===== src/rtl/mem_arbiter.sv =====
// Two-port memory arbiter: icache and dcache share one RAM port.
// Dcache wins ties; a starvation counter lets icache preempt at word boundaries.
module mem_arbiter #(
    parameter int unsigned STARVE_MAX = 4
) (
    input  logic        CLK,
    input  logic        nRST,
    input  logic        iREN,
    input  logic [31:0] iaddr,
    output logic        iwait,
    output logic [31:0] iload,
    input  logic        dREN,
    input  logic        dWEN,
    input  logic [31:0] daddr,
    input  logic [31:0] dstore,
    output logic        dwait,
    output logic [31:0] dload,
    output logic        ramREN,
    output logic        ramWEN,
    output logic [31:0] ramaddr,
    output logic [31:0] ramstore,
    input  logic [31:0] ramload,
    input  logic [1:0]  ramstate
);

    typedef enum logic [1:0] {
        IDLE   = 2'd0,
        IGRANT = 2'd1,
        DGRANT = 2'd2
    } state_t;

    localparam logic [1:0] RAM_ACCESS = 2'd2;
    localparam logic [2:0] SMAX       = 3'(STARVE_MAX);

    state_t     state_q, state_d;
    logic [2:0] scnt_q, scnt_d;
    logic       dreq;
    logic       access;

    assign dreq   = dREN | dWEN;
    assign access = (ramstate == RAM_ACCESS);

    always_comb begin
        state_d = state_q;
        unique case (state_q)
            IDLE: begin
                if (dreq)      state_d = DGRANT;
                else if (iREN) state_d = IGRANT;
            end
            DGRANT: begin
                if (!dreq)
                    state_d = iREN ? IGRANT : IDLE;
                else if (access && iREN && scnt_q >= SMAX)
                    state_d = IGRANT;
            end
            IGRANT: begin
                if (!iREN)
                    state_d = dreq ? DGRANT : IDLE;
                else if (access && dreq)
                    state_d = DGRANT;
            end
            default: state_d = IDLE;
        endcase
    end

    // Counts only while icache waits behind a dcache owner.
    always_comb begin
        scnt_d = scnt_q;
        if (state_q == DGRANT && iREN)
            scnt_d = (scnt_q >= SMAX) ? SMAX : scnt_q + 3'd1;
        else if (state_q == IGRANT || !iREN)
            scnt_d = '0;
    end

    always_ff @(posedge CLK or negedge nRST) begin
        if (!nRST) begin
            state_q <= IDLE;
            scnt_q  <= '0;
        end else begin
            state_q <= state_d;
            scnt_q  <= scnt_d;
        end
    end

    always_comb begin
        ramREN  = 1'b0;
        ramWEN  = 1'b0;
        ramaddr = iaddr;
        unique case (state_q)
            DGRANT: begin
                ramWEN  = dWEN;
                ramREN  = dREN & ~dWEN;
                ramaddr = daddr;
            end
            IGRANT: begin
                ramREN  = iREN;
                ramaddr = iaddr;
            end
            default: ;
        endcase
    end

    assign iwait    = ~(state_q == IGRANT && access);
    assign dwait    = ~(state_q == DGRANT && access);
    assign ramstore = dstore;
    assign iload    = ramload;
    assign dload    = ramload;

endmodule


===== config.mk =====
export PLATFORM = ihp-sg13g2
export DESIGN_NAME = mem_arbiter
export DESIGN_NICKNAME = d
export VERILOG_FILES = /design/src/rtl/mem_arbiter.sv
export SDC_FILE = /design/constraint.sdc
export NUM_CORES = 1
export LEC_CHECK = 0
export BUFFER_PORTS_ARGS = -buffer_cell sg13g2_buf_2
export CAP_MARGIN = 20
export CORE_MARGIN = 20
export CORE_UTILIZATION = 30
export DETAILED_ROUTE_END_ITERATION = 8
export HOLD_SLACK_MARGIN = 0.06
export PLACE_DENSITY = 0.95
export SLEW_MARGIN = 20
export SYNTH_ARGS = -nofsm -noshare
export SYNTH_HDL_FRONTEND = slang
export SYNTH_SLANG_ARGS = --single-unit

===== constraint.sdc =====
create_clock -name CLK -period 1.2 [get_ports CLK]
set_input_delay 0.12 -clock CLK [delete_from_list [all_inputs] [get_ports CLK]]
set_output_delay 0.12 -clock CLK [all_outputs]
set_load 0.01 [all_outputs]

==> metrics.csv <==
metric;value;unit
status;completed;
synth_warnings;1;
drv_fanout;0;
setup-tns-final;0;ns
dr.first_iter.drc_count;32;
cts.sink_count;5;
syn_avg_cell_area;12.0;um2
cts_tree;built;
clk_latency;0.16;ns
critical_path_class;register to output port;
cpPeakStageDelay;0.24;ns
grtUsageTotal;0.0529;
die_h;124;um
final_cell_area;2270;um2
crit_family;buffers and inverters;
p_leak;288;nW
setup_viol;0;
grt_pass1_wl;8770;um
totalWireLength;6290;um
skew;0.00164;ns
dpl.hpwl;5700;um
area_growth;8.13;%
crit_chain;inv_8 -> nand2_2 -> buf_1 -> mux2_1 -> buf_2;
hold_viol;0;
firstDrtPassIters;3;
die_width;124;um
post_dp_cell_area;2220;um2
overflow;0;
taps;0;
fin_crit_sh;0.947;
synth_seq_cells;5;
place.gp.congestion;0.629;
crit_cells;5;
rsz0062_at_grt;no;
r2r_cells;4;
cts.reportedPaths.clkPinSlew;0.03;ns
power.total;0.000838;W
required;1.08;ns
relSlewSlack;0.929;
root_buffer;buf_4;
ioPinCount;267;
cts_setup_buffers;0;
cts_buffers;3;
crit_path_start_kind;register;
min_path_type;input port to register;
reg2reg_slack;0.44;ns
synth-seq-area-share;0.117;
synth_top_area_share;0.332;
start_util;0.318;
drive_gt1_frac;0.621;
reg2reg_to;scnt_q[1]$_DFFE_PN0P_;
rows;21;
antenna_left;0;
whs_path_depth;2;
peakVddDrop;1.55;mV
num_antenna_cells;0;
period_needed;1.14;ns
critical_path_arrival;1.02;ns
finalMaxSlewViolations;0;
cp-startpoint;state_q[0]$_DFFE_PN0P_;
ys_types;21;
syn_area;2100;um2
htreeDepth;1;
critPathBufInv;3;
dieArea;15300;um2
fmax;0.880;GHz
crit_slowest_cell;dfrbpq_1;
routedWlPerCell;33.1;um
worst_pin_slew;0.179;ns
via_count;1046;
yosys-top-cells-area;buf_1 33%, mux2_1 24%, dfrbpq_1 12%, buf_16 8.7%, mux2_2 3.8%;
synth_fp_nets;310;
grt_pass1_vias;1118;
drc;0;
antenna_found_initial;0;
powerDensity;369;nW/um2
netlist_instances;175;
crit_fanout;7;
r2r_start;state_q[0]$_DFFE_PN0P_;
clockBufferDepth;2;
port_buffers;106;
fillers;437;
grt_max_degree;9;
coreArea;6590;um2
synth_top_area_cell;buf_1;
crit_end;ramaddr[24];
drt-vias-per-instance;5.51;
final_nets;326;
max_cap_violations;0;
end_kind;output port;
## power by group
| part | internal [W] | total [W] | switching [W] |
|---|---|---|---|
| combinational | 0.000264 | 0.000441 | 0.000177 |
| clock | 0.0000935 | 0.000141 | 0.0000474 |
| sequential | 0.000243 | 0.000256 | 0.0000129 |
| total | 0.000600 | 0.000838 | 0.000237 |
## worst min-delay path by stage
stage | slack (ns) | end | startpoint
5_1_grt | 0.15 | state_q[1]$_DFFE_PN0P_ | iREN
4_1_cts | 0.14 | state_q[1]$_DFFE_PN0P_ | iREN
2_1_floorplan | 0.20 | state_q[1]$_DFFE_PN0P_ | iREN
3_5_place_dp | 0.24 | ramstore[0] | dstore[0]
6_report | 0.15 | state_q[1]$_DFFE_PN0P_ | iREN
3_3_place_gp | 0.24 | ramstore[0] | dstore[0]
## layout by cell type (no fill, tap or decap), types with 3 or more instances in the layout
cell and count:
buf_4 3, nand2_1 5, inv_1 4, buf_1 4
a221oi_1 3, nor2_1 4, mux2_2 4, o21ai_1 6
dfrbpq_1 5, mux2_1 28, nor2b_1 3, buf_2 107
## worst reg2reg max path: stages, from the launching register on
cell and delay (ns):
dfrbpq_1 0.24, buf_1 0.19, nor2b_1 0.06, a22oi_1 0.08, o21ai_1 0.08
## logic make-up after synthesis
| family | synth area share |
|---|---|
| AND/OR/NAND/NOR | 0.0848 |
| buffers and inverters | 0.458 |
| multiplexers | 0.280 |
| flip-flops | 0.117 |
| AO/OA/AOI/OAI | 0.0605 |
## synth_stat cells
cell type  instances
buf_1             96
mux2_1            28
o21ai_1            6
dfrbpq_1           5
nand2_1            5
buf_16             4
mux2_2             4
nor2_1             4
a221oi_1           3
inv_1              3
nor2b_1            3
a21oi_1            2
buf_8              2
nand3_1            2
nand4_1            2
a22oi_1            1
and3_1             1
inv_8              1
nand2_2            1
nand2b_1           1
or3_1              1
## what timing repair did
| action | CTS | global route |
|---|---|---|
| setup endpoints to repair | 0 | 8 |
| resized for setup | 0 | 1 |
| hold buffers | 0 | 0 |
## layer usage
| layer | part of all wire | routed length [um] | GRT usage |
|---|---|---|---|
| Metal2 | 0.51 | 3190 | 0.123 |
| Metal3 | 0.49 | 3100 | 0.0918 |
| Metal4 | 0.00079 | 5 | 0.000306 |
| Metal5 | 0 | 0 | 0 |
## through the flow
step           setup WS, ns  utilization  std cells  hold slack (ns)
2_1_floorplan         0.394            -        175            0.205
3_3_place_gp          0.213        0.336        186            0.240
3_5_place_dp          0.189        0.336        186            0.240
4_1_cts              0.0113        0.344        190            0.142
5_1_grt             0.00423        0.344        190            0.146
6_report             0.0639        0.344        190            0.147
## layout make-up
class / count / area (um2) / share of cell area
Timing Repair Buffer: 113 / 1050 / 0.462
Multi-Input combinational cell: 64 / 893 / 0.394
Sequential cell: 5 / 245 / 0.108
Clock buffer: 3 / 43.5 / 0.0192
Inverter: 4 / 34.5 / 0.0152
Clock inverter: 1 / 5.44 / 0.00240
## flip-flops by register name, summed over array words and instances (netlist names)
name	flops
scnt_q	3
state_q	2
No activity file was read; power rests on OpenSTA's default activity.
